The PDK used here is ASAP7 with modified .lib files: the timing, capacitance and power values were changed, while the .lef, .gds and wire RC files are unchanged. All results below are for the modified .lib, and differ from what the original PDK gives.

**src/rtl/fb_fifo_arb_pkg.sv**
```systemverilog
// Shared types and limits for the fb_fifo push arbiter and related schedulers.
package fb_fifo_arb_pkg;

    typedef enum logic {
        IDLE  = 1'b0,
        BURST = 1'b1
    } arb_state_e;

    localparam int NUM_REQ_MIN   = 2;
    localparam int NUM_REQ_MAX   = 16;
    localparam int MAX_BURST_MIN = 1;
    localparam int MAX_BURST_MAX = 256;

    // Width of a requester index; never narrower than one bit.
    function automatic int fb_id_w(input int n);
        return (n <= 2) ? 1 : $clog2(n);
    endfunction

endpackage

```
**src/rtl/fb_rr_pick.sv**
```systemverilog
// Rotate-priority encoder: first set bit of req_valid at or after ptr, wrapping.
module fb_rr_pick #(
    parameter int NUM_REQ = 4,
    parameter int ID_W    = 2
) (
    input  logic [NUM_REQ-1:0] req_valid,
    input  logic [ID_W-1:0]    ptr,
    output logic [ID_W-1:0]    win,
    output logic               any
);

    logic [NUM_REQ-1:0] rot;

    // Rotate so that bit 0 of rot corresponds to producer ptr.
    assign rot = NUM_REQ'({req_valid, req_valid} >> ptr);

    // Scan from the far end down so the lowest rotated position wins.
    always_comb begin
        win = '0;
        any = 1'b0;
        for (int k = NUM_REQ - 1; k >= 0; k--) begin
            if (rot[k]) begin
                any = 1'b1;
                win = ID_W'((int'(ptr) + k) % NUM_REQ);
            end
        end
    end

endmodule

```
**src/rtl/fb_fifo_push_arb.sv**
```systemverilog
// Round-robin push arbiter sharing one fb_fifo write port among NUM_REQ producers.
// Optional burst grant is enabled by defining FB_FIFO_ARB_BURST_EN.
//
// state | meaning
// IDLE  | plain round robin from ptr
// BURST | owner keeps the grant while valid, up to MAX_BURST beats
module fb_fifo_push_arb
    import fb_fifo_arb_pkg::*;
#(
    parameter  int NUM_REQ   = 4,
    parameter  int WIDTH     = 32,
    parameter  int MAX_BURST = 4,
    localparam int ID_W      = fb_id_w(NUM_REQ)
) (
    input  logic                     clk,
    input  logic                     rst,
    input  logic [NUM_REQ-1:0]       req_valid,
    input  logic [NUM_REQ*WIDTH-1:0] req_data,
    output logic [NUM_REQ-1:0]       req_ready,
    input  logic                     fifo_full,
    output logic                     fifo_push,
    output logic [WIDTH-1:0]         fifo_in,
    output logic [ID_W-1:0]          grant_id
);

    if (NUM_REQ < NUM_REQ_MIN || NUM_REQ > NUM_REQ_MAX) begin : g_bad_num_req
        $error("fb_fifo_push_arb: NUM_REQ out of range");
    end
    if (MAX_BURST < MAX_BURST_MIN || MAX_BURST > MAX_BURST_MAX) begin : g_bad_max_burst
        $error("fb_fifo_push_arb: MAX_BURST out of range");
    end

    function automatic logic [ID_W-1:0] next_id(input logic [ID_W-1:0] x);
        if (int'(x) >= NUM_REQ - 1) return '0;
        return x + ID_W'(1);
    endfunction

    logic [ID_W-1:0] ptr;
    logic [ID_W-1:0] pick_ptr;
    logic [ID_W-1:0] pick_win;
    logic            pick_any;
    logic [ID_W-1:0] win;
    logic            have;
    logic            accept;

    fb_rr_pick #(
        .NUM_REQ (NUM_REQ),
        .ID_W    (ID_W)
    ) u_pick (
        .req_valid (req_valid),
        .ptr       (pick_ptr),
        .win       (pick_win),
        .any       (pick_any)
    );

    // full and reset are taken at face value: no beat is accepted under either.
    assign accept = have & ~fifo_full & ~rst;

    // Grant decode and write-port mux; everything reads zero when nothing is pushed.
    always_comb begin
        req_ready = '0;
        fifo_push = accept;
        fifo_in   = '0;
        grant_id  = '0;
        if (accept) begin
            req_ready[win] = 1'b1;
            fifo_in        = req_data[int'(win)*WIDTH +: WIDTH];
            grant_id       = win;
        end
    end

`ifdef FB_FIFO_ARB_BURST_EN
    localparam int CNT_W = $clog2(MAX_BURST + 1);

    arb_state_e       state, state_nxt;
    logic [ID_W-1:0]  owner, owner_nxt;
    logic [ID_W-1:0]  ptr_nxt;
    logic [CNT_W-1:0] burst_cnt, cnt_nxt;
    logic             owner_hold;

    // While bursting, a dropped owner hands off starting just past itself.
    assign owner_hold = (state == BURST) && req_valid[owner];
    assign pick_ptr   = (state == BURST) ? next_id(owner) : ptr;
    assign win        = owner_hold ? owner : pick_win;
    assign have       = owner_hold | pick_any;

    // Burst next-state: extend, finish, or fall back to normal arbitration.
    always_comb begin
        state_nxt = state;
        owner_nxt = owner;
        ptr_nxt   = ptr;
        cnt_nxt   = burst_cnt;
        if (owner_hold) begin
            if (accept) begin
                if (int'(burst_cnt) + 1 >= MAX_BURST) begin
                    state_nxt = IDLE;
                    cnt_nxt   = '0;
                    ptr_nxt   = next_id(owner);
                end else begin
                    cnt_nxt = burst_cnt + CNT_W'(1);
                end
            end
        end else begin
            if (state == BURST) begin
                state_nxt = IDLE;
                cnt_nxt   = '0;
                ptr_nxt   = next_id(owner);
            end
            if (accept) begin
                if (MAX_BURST > 1) begin
                    state_nxt = BURST;
                    owner_nxt = win;
                    cnt_nxt   = CNT_W'(1);
                end else begin
                    ptr_nxt = next_id(win);
                end
            end
        end
    end

    // Burst state and priority pointer registers.
    always_ff @(posedge clk) begin
        if (rst) begin
            state     <= IDLE;
            owner     <= '0;
            burst_cnt <= '0;
            ptr       <= '0;
        end else begin
            state     <= state_nxt;
            owner     <= owner_nxt;
            burst_cnt <= cnt_nxt;
            ptr       <= ptr_nxt;
        end
    end
`else
    assign pick_ptr = ptr;
    assign win      = pick_win;
    assign have     = pick_any;

    // Priority pointer moves past the winner only on an accepted beat.
    always_ff @(posedge clk) begin
        if (rst) begin
            ptr <= '0;
        end else if (accept) begin
            ptr <= next_id(win);
        end
    end
`endif

endmodule

```
**config.mk**
```make
export PLATFORM = asap7
export DESIGN_NAME = fb_fifo_push_arb
export DESIGN_NICKNAME = d
export VERILOG_FILES = /design/src/rtl/fb_fifo_arb_pkg.sv /design/src/rtl/fb_rr_pick.sv /design/src/rtl/fb_fifo_push_arb.sv
export SDC_FILE = /design/constraint.sdc
export NUM_CORES = 1
export LEC_CHECK = 0
export BUFFER_PORTS_ARGS = -buffer_cell BUFx2_ASAP7_75t_R
export CORE_MARGIN = 1
export CORE_UTILIZATION = 38
export CORNER = TC
export DETAILED_ROUTE_END_ITERATION = 8
export PLACE_DENSITY = 0.83
export SLEW_MARGIN = 40
export SYNTH_ARGS = -nofsm -noshare
export SYNTH_HDL_FRONTEND = slang
export SYNTH_HIERARCHICAL = 1
export SYNTH_MINIMUM_KEEP_SIZE = 0
export SYNTH_SLANG_ARGS = --single-unit
export TC_NLDM_LIB_FILES = /design/modified/asap7sc7p5t_AO_RVT_TT_nldm_211120.lib /design/modified/asap7sc7p5t_INVBUF_RVT_TT_nldm_220122.lib /design/modified/asap7sc7p5t_OA_RVT_TT_nldm_211120.lib /design/modified/asap7sc7p5t_SIMPLE_RVT_TT_nldm_211120.lib /design/modified/asap7sc7p5t_SEQ_RVT_TT_nldm_220123.lib
export TNS_END_PERCENT = 5
```
**constraint.sdc**
```tcl
# times in ps, capacitances in fF
create_clock -name clk -period 325 [get_ports clk]
set_input_delay 32.5 -clock clk [delete_from_list [all_inputs] [get_ports clk]]
set_output_delay 32.5 -clock clk [all_outputs]
set_load 0.5 [all_outputs]
```
**asap7_excerpts/config.mk**
```make
# Excerpt of asap7/config.mk
# A value set with ?= is a default, which the design's own settings replace.
export DONT_USE_CELLS          = *x1p*_ASAP7* *xp*_ASAP7*
export DONT_USE_CELLS          += SDF* ICG*
export PLACE_DENSITY ?= 0.60
export MIN_ROUTING_LAYER       ?= M2
export MIN_CLK_ROUTING_LAYER   ?= M4
export MAX_ROUTING_LAYER       ?= M7
```
**asap7_excerpts/tech.lef**
```lef
# Excerpt of asap7/lef/asap7_tech_1x_201209.lef
LAYER M1
  TYPE ROUTING ;
  DIRECTION VERTICAL ;
  PITCH 0.036 ;
  WIDTH 0.018 ;
END M1
LAYER M2
  TYPE ROUTING ;
  DIRECTION HORIZONTAL ;
  WIDTH 0.018 ;
  PITCH 0.045 0.036 ;
END M2
LAYER M3
  TYPE ROUTING ;
  DIRECTION VERTICAL ;
  PITCH 0.036 ;
  WIDTH 0.018 ;
END M3
LAYER M4
  TYPE ROUTING ;
  DIRECTION HORIZONTAL ;
  PITCH 0.048 ;
  WIDTH 0.024 ;
END M4
LAYER M5
  TYPE ROUTING ;
  DIRECTION VERTICAL ;
  PITCH 0.048 ;
  WIDTH 0.024 ;
END M5
LAYER M6
  TYPE ROUTING ;
  DIRECTION HORIZONTAL ;
  PITCH 0.064 ;
  WIDTH 0.032 ;
END M6
LAYER M7
  TYPE ROUTING ;
  DIRECTION VERTICAL ;
  PITCH 0.064 ;
  WIDTH 0.032 ;
  TYPE ROUTING ;
  DIRECTION VERTICAL ;
END M7
# Excerpt of asap7/lef/asap7sc7p5t_28_R_1x_220121a.lef
SITE asap7sc7p5t
  CLASS CORE ;
  SIZE 0.054 BY 0.270 ;
END asap7sc7p5t
```
**asap7_excerpts/setRC.tcl**
```tcl
# Excerpt of asap7/setRC.tcl
# Resistance in kohm and capacitance in fF, per um of wire. Final timing uses extracted values instead.
set_layer_rc -layer M2 -resistance 4.62311E-02 -capacitance 1.84542E-01
set_layer_rc -layer M3 -resistance 3.63251E-02 -capacitance 1.53955E-01
set_layer_rc -layer M4 -resistance 2.03083E-02 -capacitance 1.89434E-01
set_layer_rc -layer M5 -resistance 1.93005E-02 -capacitance 1.71593E-01
set_layer_rc -layer M6 -resistance 1.18619E-02 -capacitance 1.76146E-01
set_layer_rc -layer M7 -resistance 1.25311E-02 -capacitance 1.47030E-01
set_wire_rc -signal -resistance 3.23151E-02 -capacitance 1.73323E-01
set_wire_rc -clock -resistance 5.13971E-02 -capacitance 1.44549E-01
```
**asap7_excerpts/modified/cells.lib**
```liberty
/* Modified .lib (not the original ASAP7 values) */
/* An excerpt, not the whole library; the values are the modified ones that the flow read. Cells:
   for some kinds of gate, the type with the most total area after synthesis of the first run. It
   also covers part of the worst setup path after layout of the first run. Some of that path's arcs
   have their delay table, with only the index points near the path's slews and loads. Of an arc's
   conditions, only those that set its delay on the path are kept. Further tables are examples, with
   their first few index points only. Units and nominal conditions, the same in each file, are given
   once. Everything else is left out. */
/* /design/modified/asap7sc7p5t_AO_RVT_TT_nldm_211120.lib (modified) */
library (asap7sc7p5t_AO_RVT_TT_nldm_211120) {
  delay_model : table_lookup;
  capacitive_load_unit (1,ff);
  leakage_power_unit : "1pW";
  time_unit : "1ps";
  voltage_unit : "1V";
  nom_voltage : 0.7;
  lu_table_template (delay_template_7x7_x1) {
    variable_1 : input_net_transition;
    variable_2 : total_output_net_capacitance;
  }
  power_lut_template (power_template_7x7_x1) {
    variable_1 : input_transition_time;
    variable_2 : total_output_net_capacitance;
  }
  cell (AO21x1_ASAP7_75t_R) {
    area : 0.08748;
    leakage_power () {
      value : 140.746;
    }
    pin (Y) {
      direction : output;
      function : "(A1 * A2) + (B)";
      max_capacitance : 46.08;
      timing () {
        related_pin : "B";
        timing_sense : positive_unate;
        timing_type : combinational;
        when : "(!A1 * A2)";
        cell_rise (delay_template_7x7_x1) {
          index_1 ("5, 10");
          index_2 ("0.72, 1.44, 2.88");
          values ( \
            "16.6392, 20.3717, 27.436", \
            "18.7727, 22.5124, 29.5937" \
          );
        }
      }
      internal_power () {
        related_pin : "B";
        when : "(!A1 * !A2)";
        rise_power (power_template_7x7_x1) {
          index_1 ("5, 10, 20");
          index_2 ("0.72, 1.44, 2.88");
          values ( \
            "0.103093, 0.107229, 0.110614", \
            "0.0988502, 0.102752, 0.106262", \
            "0.0946927, 0.0979809, 0.10241" \
          );
        }
      }
    }
    pin (A1) {
      direction : input;
      capacitance : 0.489302;
    }
    pin (A2) {
      direction : input;
      capacitance : 0.501618;
    }
    pin (B) {
      direction : input;
      capacitance : 0.502249;
    }
  }
}
/* /design/modified/asap7sc7p5t_INVBUF_RVT_TT_nldm_220122.lib (modified) */
library (asap7sc7p5t_INVBUF_RVT_TT_nldm_211120) {
  lu_table_template (delay_template_7x7_x1) {
    variable_1 : input_net_transition;
    variable_2 : total_output_net_capacitance;
  }
  power_lut_template (power_template_7x7_x1) {
    variable_1 : input_transition_time;
    variable_2 : total_output_net_capacitance;
  }
  cell (BUFx2_ASAP7_75t_R) {
    area : 0.0729;
    leakage_power () {
      value : 287.859;
    }
    pin (Y) {
      direction : output;
      function : "A";
      max_capacitance : 92.16;
      internal_power () {
        related_pin : "A";
        rise_power (power_template_7x7_x1) {
          index_1 ("5, 10");
          index_2 ("1.44, 2.88, 5.76");
          values ( \
            "0.184221, 0.19303, 0.200986", \
            "0.180357, 0.188435, 0.197444" \
          );
        }
      }
    }
    pin (A) {
      direction : input;
      capacitance : 0.609078;
    }
  }
  cell (BUFx6f_ASAP7_75t_R) {
    area : 0.1458;
    pin (Y) {
      direction : output;
      function : "A";
      max_capacitance : 184.32;
      timing () {
        related_pin : "A";
        timing_sense : positive_unate;
        timing_type : combinational;
        cell_rise (delay_template_7x7_x1) {
          index_1 ("10, 20");
          index_2 ("11.52, 23.04");
          values ( \
            "20.3236, 27.3166", \
            "23.2083, 30.1951" \
          );
        }
      }
    }
    pin (A) {
      direction : input;
      capacitance : 1.37127;
    }
  }
  cell (INVx1_ASAP7_75t_R) {
    area : 0.04374;
    leakage_power () {
      value : 75.2034;
    }
    pin (Y) {
      direction : output;
      function : "!A";
      max_capacitance : 46.08;
    }
    pin (A) {
      direction : input;
      capacitance : 0.657124;
    }
  }
  cell (INVx2_ASAP7_75t_R) {
    area : 0.05832;
    pin (Y) {
      direction : output;
      function : "!A";
      max_capacitance : 92.16;
      timing () {
        related_pin : "A";
        timing_sense : negative_unate;
        timing_type : combinational;
        cell_fall (delay_template_7x7_x1) {
          index_1 ("5, 10");
          index_2 ("1.44, 2.88, 5.76");
          values ( \
            "3.89258, 5.52269, 8.73793", \
            "4.97062, 6.69077, 9.86626" \
          );
        }
      }
    }
    pin (A) {
      direction : input;
      capacitance : 1.26438;
    }
  }
}
/* /design/modified/asap7sc7p5t_OA_RVT_TT_nldm_211120.lib (modified) */
library (asap7sc7p5t_OA_RVT_TT_nldm_211120) {
  lu_table_template (delay_template_7x7_x1) {
    variable_1 : input_net_transition;
    variable_2 : total_output_net_capacitance;
  }
  cell (OA211x2_ASAP7_75t_R) {
    area : 0.11664;
    leakage_power () {
      value : 261.436;
    }
    pin (Y) {
      direction : output;
      function : "(A1 * B * C) + (A2 * B * C)";
      max_capacitance : 92.16;
      timing () {
        related_pin : "B";
        timing_sense : positive_unate;
        timing_type : combinational;
        when : "(A1 * A2 * C)";
        cell_fall (delay_template_7x7_x1) {
          index_1 ("10, 20, 40");
          index_2 ("1.44, 2.88");
          values ( \
            "35.7303, 39.6518", \
            "38.9317, 42.8342", \
            "46.296, 50.1469" \
          );
        }
      }
    }
    pin (A1) {
      direction : input;
      capacitance : 0.497854;
    }
    pin (A2) {
      direction : input;
      capacitance : 0.527246;
    }
    pin (B) {
      direction : input;
      capacitance : 0.401688;
    }
    pin (C) {
      direction : input;
      capacitance : 0.412543;
    }
  }
}
/* /design/modified/asap7sc7p5t_SIMPLE_RVT_TT_nldm_211120.lib (modified) */
library (asap7sc7p5t_SIMPLE_RVT_TT_nldm_211120) {
  lu_table_template (delay_template_7x7_x1) {
    variable_1 : input_net_transition;
    variable_2 : total_output_net_capacitance;
  }
  power_lut_template (power_template_7x7_x1) {
    variable_1 : input_transition_time;
    variable_2 : total_output_net_capacitance;
  }
  cell (AND2x2_ASAP7_75t_R) {
    area : 0.08748;
    leakage_power () {
      value : 256.134;
    }
    pin (Y) {
      direction : output;
      function : "(A * B)";
      max_capacitance : 92.16;
      internal_power () {
        related_pin : "B";
        rise_power (power_template_7x7_x1) {
          index_1 ("5, 10");
          index_2 ("1.44, 2.88");
          values ( \
            "0.166342, 0.173873", \
            "0.163129, 0.170577" \
          );
        }
      }
    }
    pin (A) {
      direction : input;
      capacitance : 0.473659;
    }
    pin (B) {
      direction : input;
      capacitance : 0.515796;
    }
  }
  cell (AND2x4_ASAP7_75t_R) {
    area : 0.1458;
    pin (Y) {
      direction : output;
      function : "(A * B)";
      max_capacitance : 184.32;
      timing () {
        related_pin : "B";
        timing_sense : positive_unate;
        timing_type : combinational;
        cell_rise (delay_template_7x7_x1) {
          index_1 ("10, 20");
          index_2 ("2.88, 5.76");
          values ( \
            "20.1789, 23.7591", \
            "23.3771, 26.9482" \
          );
        }
      }
    }
    pin (A) {
      direction : input;
      capacitance : 1.00236;
    }
    pin (B) {
      direction : input;
      capacitance : 0.966689;
    }
  }
  cell (NOR2x1_ASAP7_75t_R) {
    area : 0.08748;
    leakage_power () {
      value : 171.511;
    }
    pin (Y) {
      direction : output;
      function : "(!A * !B)";
      max_capacitance : 46.08;
      timing () {
        related_pin : "A";
        timing_sense : negative_unate;
        timing_type : combinational;
        cell_rise (delay_template_7x7_x1) {
          index_1 ("5, 10");
          index_2 ("0.72, 1.44, 2.88");
          values ( \
            "11.1104, 14.469, 21.0856", \
            "12.9104, 16.2955, 22.9465" \
          );
        }
      }
    }
    pin (A) {
      direction : input;
      capacitance : 0.951292;
    }
    pin (B) {
      direction : input;
      capacitance : 0.966321;
    }
  }
  cell (OR3x1_ASAP7_75t_R) {
    area : 0.08748;
    leakage_power () {
      value : 105.702;
    }
    pin (Y) {
      direction : output;
      function : "(A) + (B) + (C)";
      max_capacitance : 46.08;
      timing () {
        related_pin : "A";
        timing_sense : positive_unate;
        timing_type : combinational;
        cell_fall (delay_template_7x7_x1) {
          index_1 ("5, 10");
          index_2 ("0.72, 1.44");
          values ( \
            "27.2905, 31.1008", \
            "28.3927, 32.2042" \
          );
        }
      }
    }
    pin (A) {
      direction : input;
      capacitance : 0.757132;
    }
    pin (B) {
      direction : input;
      capacitance : 0.707919;
    }
    pin (C) {
      direction : input;
      capacitance : 0.708285;
    }
  }
  cell (XOR2x2_ASAP7_75t_R) {
    area : 0.16038;
    leakage_power () {
      value : 268.01;
    }
    pin (Y) {
      direction : output;
      function : "(A * !B) + (!A * B)";
      max_capacitance : 92.16;
      timing () {
        related_pin : "A";
        timing_sense : positive_unate;
        timing_type : combinational;
        when : "!B";
        cell_rise (delay_template_7x7_x1) {
          index_1 ("5, 10, 20");
          index_2 ("1.44, 2.88");
          values ( \
            "16.1261, 18.861", \
            "16.9706, 19.7037", \
            "18.5365, 21.2568" \
          );
        }
      }
    }
    pin (A) {
      direction : input;
      capacitance : 1.07738;
    }
    pin (B) {
      direction : input;
      capacitance : 1.13728;
    }
  }
}
/* /design/modified/asap7sc7p5t_SEQ_RVT_TT_nldm_220123.lib (modified) */
library (asap7sc7p5t_SEQ_RVT_TT_nldm_220123) {
  lu_table_template (delay_template_7x7) {
    variable_1 : input_net_transition;
    variable_2 : total_output_net_capacitance;
  }
  cell (DFFHQNx1_ASAP7_75t_R) {
    area : 0.2916;
    leakage_power () {
      value : 323.929;
    }
    pin (QN) {
      direction : output;
      function : "IQN";
      max_capacitance : 46.08;
      timing () {
        related_pin : "CLK";
        timing_sense : non_unate;
        timing_type : rising_edge;
        cell_fall (delay_template_7x7) {
          index_1 ("5, 10, 20");
          index_2 ("0.72, 1.44");
          values ( \
            "30.4157, 33.9215", \
            "31.5807, 35.0856", \
            "33.7725, 37.2784" \
          );
        }
      }
    }
    pin (CLK) {
      direction : input;
      capacitance : 0.498473;
    }
    pin (D) {
      direction : input;
      capacitance : 0.586763;
    }
    ff (IQN,IQNN) {
      clocked_on : "CLK";
      next_state : "!D";
    }
  }
}
```
Results with the modified .lib:
-- Use of the excerpt's cells after synthesis of the first run
- instances and area (library cell ; count ; total area (um2)):
    AO21x1 ; 66 ; 5.774
    AND2x2 ; 65 ; 5.686
    BUFx2 ; 17 ; 1.239
    DFFHQNx1 ; 2 ; 0.583
    INVx1 ; 11 ; 0.481
    BUFx6f ; 3 ; 0.437
    OA211x2 ; 2 ; 0.233
    OR3x1 ; 2 ; 0.175
    XOR2x2 ; 1 ; 0.160
    NOR2x1 ; 1 ; 0.087
    INVx2 ; 1 ; 0.058
    types not in the excerpt (11) ; 48 ; 6.313
    all cells ; 219 ; 21.228

-- Cell delays on the worst setup path of the routed design of the first run
Loads are pin plus wire capacitance. Wire resistance can move a delay away from a plain table lookup.
- kind: flip-flop to output port
- clock arrival at the launching flip-flop: 28.6 ps
- arcs (library cell ; pins ; transitions ; wire delay to the input (ps) ; slew at the input (ps) ; output load (fF) ; arc delay (ps) ; output arrival (ps)):
    DFFHQNx1 ; CLK -> QN ; rise -> fall ; 0.0 ; 6.4 ; 1.33 ; 33.6 ; 62.3
    INVx2 ; A -> Y ; fall -> rise ; 0.1 ; 16.0 ; 2.09 ; 7.8 ; 70.1
    INVx2 ; A -> Y ; rise -> fall ; 0.1 ; 9.2 ; 2.56 ; 6.0 ; 76.3
    OR3x1 ; A -> Y ; fall -> fall ; 0.1 ; 7.6 ; 0.46 ; 26.5 ; 102.9
    OA211x2 ; B -> Y ; fall -> fall ; 0.0 ; 10.6 ; 1.12 ; 35.0 ; 137.9
    AOI21x1 ; B -> Y ; fall -> rise ; 0.1 ; 13.8 ; 1.69 ; 20.4 ; 158.5
    BUFx3 ; A -> Y ; rise -> rise ; 0.1 ; 26.9 ; 3.09 ; 21.8 ; 180.4
    BUFx6f ; A -> Y ; rise -> rise ; 0.4 ; 12.4 ; 12.30 ; 21.0 ; 201.7
    BUFx12f ; A -> Y ; rise -> rise ; 0.9 ; 20.8 ; 7.50 ; 17.8 ; 220.4
    AND2x4 ; B -> Y ; rise -> rise ; 2.1 ; 12.2 ; 0.80 ; 18.3 ; 240.8
    AO21x1 ; B -> Y ; rise -> rise ; 0.1 ; 7.1 ; 1.04 ; 19.2 ; 260.0
    AO22x2 ; A2 -> Y ; rise -> rise ; 0.2 ; 16.5 ; 0.84 ; 29.5 ; 289.7
    BUFx3 ; A -> Y ; rise -> rise ; 0.1 ; 12.7 ; 0.74 ; 14.8 ; 304.6
- arrival time: 304.6 ps
- data required time: 292.5 ps
- path slack: -12.1 ps

Results with the modified .lib:
==> impl_metrics.py, run 1 <==
metrics = {
    "synthesis": {
        "syn_inst": 219,
        "synth_cell_type_count": 22,
        "yosys_warnings": 33,
        "synth-seq-area-share": 0.0275,
        "synth_nets": 354,
        "synth_seq_cells": 2,
        "synth.avg_cell_area_sq_um": 0.0969,
        "netlist_area_sq_um": 21.2,
        "synth_flop_cell": "DFFHQNx1",
        "async_flop_share": 0,
        "synth.top_cell.area_share": 0.272,
        "yosysTopAreaCell": "AO21x1",
        "synth_area_leaders": "AO21x1 27%, AND2x2 27%, AO22x2 22%, BUFx2 5.8%, DFFHQNx1 2.7%",
    },
    "cts": {
        "cts_tree": "done",
        "cts_sinks": 2,
        "clk_latency_ps": 29,
        "cts_inserted_buffers": 3,
        "clockBufferDepth": 2,
        "cts_htree_levels": 1,
        "clk_pin_slew_worst_paths_ps": 6,
        "clock-root-buffer": "BUFx2",
    },
    "routing": {
        "dr_wl_m3_microns": 376,
        "vias": 2921,
        "drc": 0,
        "wirelength_microns": 895,
        "wl_m4_microns": 127,
        "avgRoutedWirePerCell_microns": 1.95,
        "routed_via_density": 6.38,
        "ant_nets": 0,
        "drtIter0Drc": 43,
        "firstDrtPassIters": 2,
        "wl_m2_microns": 270,
    },
    "layout": {
        "nFillCells": 319,
        "seq_area_sq_um": 0.583,
        "multi_input_area_sq_um": 19.2,
        "n_antenna_cell": 0,
        "drive_gt1_frac": 0.772,
        "largest_register_ffs": 2,
        "final_util": 0.739,
        "areaGrowthSynthToFinish_pct": 87.6,
        "final_nets": 541,
    },
    "place": {
        "portBuffers": 173,
        "hpwl_microns": 642,
        "gp_congestion": 0.539,
        "pre_cts_ws_ps": 15.0,
    },
    "floorplanning": {
        "core-area_sq_um": 53.9,
        "row_count": 27,
        "die_w_microns": 9.47,
        "io_pins": 174,
        "die_area_sq_um": 89.8,
        "initial_core_util": 0.394,
        "die_h_microns": 9.47,
    },
    "grt": {
        "grt.overflow.total": 0,
        "grt_pass1_vias": 2748,
        "grt_first_pass_wirelength_microns": 1190,
        "grt_max_degree": 42,
        "track_usage": 0.101,
    },
    "worst_hold_path": {
        "hold_start": "rst",
        "worst_hold_path.endpoint": "pick_ptr[1]",
        "hold_class": "input pin to flip-flop",
        "holdPathStages": 3,
    },
    "sta": {
        "finalHoldWorstSlack_ps": 34.4,
        "clock.fmax_mhz": 2970,
        "drv_slew": 0,
        "hold_viol": 0,
        "grt_setup_unrepaired": "true",
        "maxSlewHeadroom": 0.871,
        "period_share": 1.04,
        "fin_crit_ps": 337,
        "tns_ps": -219,
        "setup_slack_ps": -12.1,
        "finalSetupViolations": 32,
        "tightest_slew_ps": 41.2,
        "clock_skew_ps": 0.716,
    },
    "outcome": {
        "status": "finished with violations",
        "failed_checks": "setup timing",
    },
    "power": {
        "powerDensity_nw_per_um2": 5410,
        "power_leakage_nw": 77.0,
        "irDropWorstVdd_mv": 1.63,
    },
    "setup_path": {
        "critPathCaptureType": "output port",
        "crit_path_start_kind": "flip-flop",
        "crit_path_max_fanout": 6,
        "reg2reg_slack_ps": 61,
        "cpPeakStageDelay_ps": 35,
        "timing.rr.end": "pick_ptr[1]",
        "crit_type": "flip-flop to output port",
        "path_cells": "INVx2 > INVx2 > OR3x1 > OA211x2 > AOI21x1 > BUFx3 > BUFx6f > BUFx12f > AND2x4 > AO21x1 > AO22x2 > BUFx3",
        "crit_arrival_ps": 305,
        "required_ps": 293,
        "slowest_stage": "OA211x2",
        "r2r_cells": 11,
        "r2r_start": "pick_ptr[0]",
    },
    "flow_run": {
        "cap_violations": 0,
    },
}
-- worst max-delay path by stage --
stage                      start          end  slack, ps  cells after the start
floorplan            pick_ptr[1]   fifo_in[1]         23                      9
global placement    req_valid[1]  fifo_in[27]         17                      9
detailed placement   pick_ptr[0]  fifo_in[27]         15                     10
CTS                  pick_ptr[0]  fifo_in[31]         -5                     11
global route         pick_ptr[1]  fifo_in[27]        -19                     12
finish               pick_ptr[0]  fifo_in[27]        -12                     12
-- logic make-up (layout without fill, tap and decap cells) --
group                  Yosys count  count (layout)  share of synthesized area
AO/OA/AOI/OAI                  105             105                      0.530
buffers and inverters           33             218                      0.109
AND/OR/NAND/NOR                 78              78                      0.326
flip-flops                       2               2                     0.0275
XOR/XNOR                         1               1                    0.00755
-- what timing repair did --
action,4_1_cts,5_1_grt
resized for setup,10,83
gates cloned,2,11
pin swaps,0,18
setup buffers,1,6
hold buffers,0,0
endpoints found under the setup margin,32,32
-- placed cells by master (no fill, tap or decap), types with 2 or more instances in the layout --
cell	Yosys	routed
AND2x2	65	51
AND2x4	0	14
AND3x1	5	5
AO21x1	66	66
AO22x2	32	32
AOI21x1	2	2
BUFx12f	0	7
BUFx2	17	144
BUFx3	1	41
BUFx6f	3	13
DFFHQNx1	2	2
INVx1	11	9
INVx2	1	2
OA211x2	2	2
OAI21x1	2	2
OR3x1	2	2
-- routing by layer --
metal / track usage / vias up / part of all wire
M1: - / 1151 / -
M2: 0.192 / 1386 / 0.30
M3: 0.182 / 282 / 0.42
M4: 0.0486 / 102 / 0.14
M5: 0.0788 / 0 / 0.14
M6: 0 / 0 / 0
M7: 0 / - / 0
-- where the power goes --
group | total (mW) | leakage (nW) | internal (mW) | switching [mW]
clock network | 0.0139 | 0.432 | 0.00977 | 0.00408
logic | 0.194 | 76.0 | 0.127 | 0.0668
registers | 0.00787 | 0.639 | 0.00757 | 0.000299
-- area by class of cell --
| type | count | area share |
|---|---|---|
| Tap cell | 54 | 0.0395 |
| Inverter | 12 | 0.0146 |
| Timing Repair Buffer | 203 | 0.445 |
| Multi-Input combinational cell | 184 | 0.481 |
| Clock buffer | 3 | 0.00549 |
| Sequential cell | 2 | 0.0146 |
-- per-stage QoR --
stage | power [mW] | instances | cell area, sq um
2_1_floorplan | 0.107 | 219 | 21.2
3_3_place_gp | 0.150 | 435 | 34.6
3_5_place_dp | 0.152 | 435 | 34.6
6_report | 0.215 | 458 | 39.8
4_1_cts | 0.174 | 441 | 35.5
5_1_grt | 0.224 | 458 | 39.8
-- cell usage after synthesis (2+ instances only) --
cell type and n:
INVx1 11, OR3x1 2, AND3x1 5, BUFx2 17, AND2x2 65, AO22x2 32, AOI21x1 2, OAI21x1 2
DFFHQNx1 2, OA211x2 2, AO21x1 66, BUFx6f 3
-- worst max-delay path: cells and delay by family (launching register included) --
kind                   cells  cell delay [ps]
DFF                        1               34
and+or+nand+nor            2               45
buffers and inverters      6               89
AOI/OAI and AO/OA          4              104
Power figures use the tool's default switching activity.
==> run 2, diff against run 1 <==
Settings changed: CORE_MARGIN 1 to not set, PLACE_DENSITY 0.83 to not set, PLACE_DENSITY_LB_ADDON set to 0.05.
Results with the modified .lib:
==> run 2 against run 1 <==
The run still ends with setup timing unresolved. Clock-buffer cell count stayed put. Final cell count decreased by 3.3%. Non-clock buffer count decreased by 15. Via count decreased by 7.1%. Hold slack about the same. Maximum frequency rose by 1.8%. Die area did not move. Combinational power decreased by 17%. Wire length is 11% lower. Largest cell class unchanged. Highest routed layer unchanged.
==> impl_metrics.py, run 2 (synthesis results as in run 1) <==
metrics = {
    "outcome": {
        "status": "finished with violations",
        "failed_checks": "setup timing",
    },
    "floorplanning": {
        "initial_core_util": 0.394,
        "core-area_sq_um": 53.9,
        "io_pins": 174,
        "die_h_microns": 9.47,
        "die_w_microns": 9.47,
        "die_area_sq_um": 89.8,
        "row_count": 27,
    },
    "cts": {
        "clockBufferDepth": 2,
        "cts_htree_levels": 1,
        "clock-root-buffer": "BUFx2",
        "clk_latency_ps": 30,
        "cts_inserted_buffers": 3,
        "cts_hold_buf": 0,
        "cts_tree": "done",
        "cts_sinks": 2,
        "clk_pin_slew_worst_paths_ps": 7,
    },
    "grt": {
        "grt.overflow.total": 0,
        "grt_first_pass_wirelength_microns": 1260,
        "grt_pass1_vias": 2841,
        "grt_max_degree": 28,
        "track_usage": 0.109,
    },
    "power": {
        "p_int_uw": 120,
        "seqPwrFrac": 0.043,
        "irDropWorstVdd_mv": 1.39,
        "powerDensity_nw_per_um2": 5040,
        "p_sw_uw": 63.1,
        "p_total_uw": 184,
        "clockPowerShare": 0.078,
        "power_frac_comb": 0.879,
        "swShare": 0.343,
        "power_leakage_nw": 63.7,
    },
    "sta": {
        "drv_slew": 0,
        "finalSetupViolations": 32,
        "clock_skew_ps": 1.24,
        "tns_ps": -122,
        "hold_viol": 0,
        "maxSlewHeadroom": 0.881,
        "period_share": 1.02,
        "grt_setup_unrepaired": "true",
        "fin_crit_ps": 331,
        "clock.fmax_mhz": 3020,
        "setup_slack_ps": -6.25,
        "finalHoldWorstSlack_ps": 34.4,
        "tightest_slew_ps": 38.1,
    },
    "setup_path": {
        "reg2reg_slack_ps": 66,
        "cpPeakStageDelay_ps": 36,
        "crit_path_start_kind": "flip-flop",
        "timing.rr.end": "pick_ptr[1]",
        "slowest_stage": "OA211x2",
        "path_common_cell": "INVx2",
        "r2r_start": "pick_ptr[0]",
        "crit_path_max_fanout": 20,
        "path_cells": "INVx2 > INVx2 > OR3x1 > OA211x2 > AOI21x1 > BUFx6f > INVx6 > BUFx12f > AO21x1 > AO22x2 > BUFx2",
        "crit_arrival_ps": 299,
        "crit_type": "flip-flop to output port",
        "crit_path_start": "pick_ptr[0]",
        "critPathCaptureType": "output port",
        "required_ps": 293,
        "r2r_cells": 10,
    },
    "layout": {
        "mostFrequentLayoutCell": "BUFx2",
        "areaGrowthSynthToFinish_pct": 71.6,
        "nFillCells": 341,
        "largest_register_ffs": 2,
        "n_antenna_cell": 0,
        "drive_gt1_frac": 0.763,
        "final_nets": 526,
        "final_cell_mix": "173 x BUFx2, 66 x AO21x1, 63 x AND2x2, 32 x AO22x2, 9 x INVx1",
    },
    "worst_hold_path": {
        "hold_class": "input pin to flip-flop",
        "worst_hold_path.endpoint": "pick_ptr[1]",
        "holdPathStages": 3,
        "hold_start": "rst",
    },
    "routing": {
        "ant_nets": 0,
        "avgRoutedWirePerCell_microns": 1.80,
        "routed_via_density": 6.13,
        "drtIter0Drc": 10,
        "drc": 0,
        "firstDrtPassIters": 4,
        "wirelength_microns": 798,
        "vias": 2715,
    },
    "place": {
        "pre_cts_ws_ps": 16.5,
        "hpwl_microns": 629,
        "portBuffers": 173,
        "gp_congestion": 0.538,
    },
    "flow_run": {
        "cap_violations": 0,
    },
}
-- run 2: worst max-delay path, delay by kind of cell (launching register included) --
kind / cells / cell delay [ps]
compound gates: 4 / 116
buf+inv: 6 / 83
flops: 1 / 34
simple gates: 1 / 28
-- run 2: final cells by class --
| type | instances | area (sq um) | share of cell area |
|---|---|---|---|
| tap | 54 | 1.57 | 0.0432 |
| timing repair buffer | 188 | 15.0 | 0.411 |
| clock buffer | 3 | 0.219 | 0.00600 |
| inverter | 12 | 0.627 | 0.0172 |
| multi-input combinational | 184 | 18.5 | 0.507 |
| sequential | 2 | 0.583 | 0.0160 |
-- run 2: repair_timing --
action / CTS / global route
pin swaps: 5 / 2
gates cloned: 4 / 0
gates resized for setup: 27 / 6
endpoints found under the setup margin: 32 / 32
setup buffers: 1 / 0
endpoints found under the hold margin: 0 / 0
-- run 2: power by group through the flow --
stage / Combinational, mW / Clock [mW] / Sequential, mW
finish: 0.161 / 0.0143 / 0.00789
global route: 0.169 / 0.0155 / 0.00791
CTS: 0.161 / 0.0147 / 0.00787
detailed placement: 0.145 / 0 / 0.00789
global placement: 0.144 / 0 / 0.00786
floorplan: 0.0993 / 0 / 0.00785
-- run 2: how the worst max path moves through the flow --
stage          cells after the start     endpoint  slack, ps
2_1_floorplan                      9   fifo_in[1]         23
3_3_place_gp                       9   fifo_in[1]         20
3_5_place_dp                      10  fifo_in[17]         17
4_1_cts                           11  fifo_in[13]       -0.2
5_1_grt                           11  fifo_in[21]        -15
6_report                          11  fifo_in[21]         -6
-- run 2: per-layer routing --
metal	wire length [microns]	track usage	share of wire
M2	252	0.199	0.32
M3	307	0.192	0.38
M4	137	0.0791	0.17
M5	101	0.0730	0.13
M6	0	0	0
M7	0	0	0
-- run 2: per-stage QoR --
step	std cells	area, sq um	util
after detailed placement	435	34.6	0.642
after CTS	443	36.2	0.672
after global routing	443	36.4	0.675
final	443	36.4	0.675
after global placement	435	34.6	0.642
after floorplan	219	21.2	-
==> run 3, diff against run 2 <==
Settings changed: CORE_UTILIZATION 38 to 35.
Results with the modified .lib:
==> run 3 against run 2 <==
The run still ends with setup timing unresolved. Flip-flop and latch count stayed put. First-iteration DRC count grew to 4.6 times the previous value. Critical path depth stayed put. Non-clock buffer count grew 4. Sequential share of layout area hardly changed. Wire length increased by 3.1%. Die area grew 6.7%. Maximum frequency grew 1.3%. Sequential power hardly changed. Critical endpoint is now fifo_in[22]. Largest cell class unchanged.
==> impl_metrics.py, run 3 (synthesis results as in run 1) <==
metrics = {
    "outcome": {
        "status": "finished with violations",
        "failed_checks": "setup timing",
    },
    "cts": {
        "cts_sinks": 2,
        "cts_htree_levels": 1,
        "cts_tree": "done",
        "clock-root-buffer": "BUFx2",
        "clk_latency_ps": 29,
        "clockBufferDepth": 2,
        "cts_inserted_buffers": 3,
        "clk_pin_slew_worst_paths_ps": 6,
    },
    "layout": {
        "final_cell_mix": "176 x BUFx2, 66 x AO21x1, 64 x AND2x2, 32 x AO22x2, 10 x BUFx6f",
        "areaGrowthSynthToFinish_pct": 72.9,
        "drive_gt1_frac": 0.766,
        "n_antenna_cell": 0,
        "finalInstanceArea_sq_um": 36.7,
        "final_nets": 530,
        "mostFrequentLayoutCell": "BUFx2",
        "final_util": 0.629,
        "fin_cells": 449,
        "largest_register_ffs": 2,
    },
    "sta": {
        "clock.fmax_mhz": 3060,
        "tightest_slew_ps": 49.3,
        "clock_skew_ps": 0.878,
        "drv_slew": 0,
        "fin_crit_ps": 327,
        "maxSlewHeadroom": 0.846,
        "hold_viol": 0,
        "setup_slack_ps": -2.03,
        "period_share": 1.01,
        "grt_setup_unrepaired": "true",
        "tns_ps": -5.72,
        "finalHoldWorstSlack_ps": 35.3,
        "finalSetupViolations": 7,
    },
    "floorplanning": {
        "row_count": 28,
        "die_area_sq_um": 95.8,
        "die_h_microns": 9.79,
        "core-area_sq_um": 58.4,
        "die_w_microns": 9.79,
        "io_pins": 174,
        "initial_core_util": 0.364,
    },
    "place": {
        "hpwl_microns": 614,
        "dp_cells": 436,
        "portBuffers": 173,
        "detailed_place.area_sq_um": 34.6,
        "pre_cts_ws_ps": 19.4,
        "gp_congestion": 0.552,
    },
    "grt": {
        "grt.overflow.total": 0,
        "grt_max_degree": 35,
        "grt_first_pass_wirelength_microns": 1250,
        "grt_pass1_vias": 2638,
        "track_usage": 0.0991,
    },
    "routing": {
        "wirelength_microns": 823,
        "vias": 2852,
        "ant_nets": 0,
        "drtIter0Drc": 46,
        "dr_wl_m3_microns": 302,
        "firstDrtPassIters": 2,
        "wl_m2_microns": 280,
        "avgRoutedWirePerCell_microns": 1.83,
        "wl_m4_microns": 134,
        "drc": 0,
        "routed_via_density": 6.35,
    },
    "setup_path": {
        "critPathCaptureType": "output port",
        "crit_path_max_fanout": 34,
        "crit_type": "flip-flop to output port",
        "required_ps": 293,
        "crit_path_start_kind": "flip-flop",
        "crit_arrival_ps": 295,
    },
    "flow_run": {
        "cap_violations": 0,
    },
    "power": {
        "power_leakage_nw": 64.2,
        "powerDensity_nw_per_um2": 5040,
        "irDropWorstVdd_mv": 0.933,
        "p_total_uw": 185,
    },
    "worst_hold_path": {
        "hold_class": "input pin to flip-flop",
    },
}
## run 3: cell type report
| cell class | count | area [sq um] |
|---|---|---|
| clock buffers | 3 | 0.219 |
| fillers | 403 | 21.7 |
| inverters | 12 | 0.612 |
| multi-input cells | 184 | 18.4 |
| flip-flops and latches | 2 | 0.583 |
| well taps | 56 | 1.63 |
| repair buffers | 192 | 15.3 |
## run 3: timing repair
item	in CTS	in global routing
resized for setup	31	9
hold buffers	0	0
pin swaps	0	0
endpoints found under the setup margin	32	32
setup buffers	1	0
gates cloned	8	1
## run 3: final timing paths
| path | start | endpoint | slack, ps | cells after the start |
|---|---|---|---|---|
| worst max-delay path | pick_ptr[0] | fifo_in[22] | -2 | 11 |
| worst min-delay path | rst | pick_ptr[1] | 35 | 3 |
| worst max register to register | pick_ptr[0] | pick_ptr[1] | 72 | 10 |
| worst min register to register | pick_ptr[0] | pick_ptr[0] | 81 | 3 |
## run 3: power breakdown
group | internal (mW) | switching (mW)
sequential | 0.00757 | 0.000296
combinational | 0.105 | 0.0587
clock | 0.00977 | 0.00398
## run 3: worst max-delay path, stage by stage, from the launching register on
cell      delay [ps]
DFFHQNx1          34
INVx2              9
INVx2              6
OR3x1             28
OA211x2           37
AOI21x1           19
BUFx6f            23
BUFx12f           22
AND2x2            22
AO21x1            17
AO22x2            27
BUFx2             16
## run 3: per-layer routing
layer | vias up | global-route usage
M1 | 1129 | -
M2 | 1354 | 0.208
M3 | 265 | 0.157
M4 | 102 | 0.0528
M5 | 2 | 0.0773
M6 | 0 | 0
M7 | - | 0
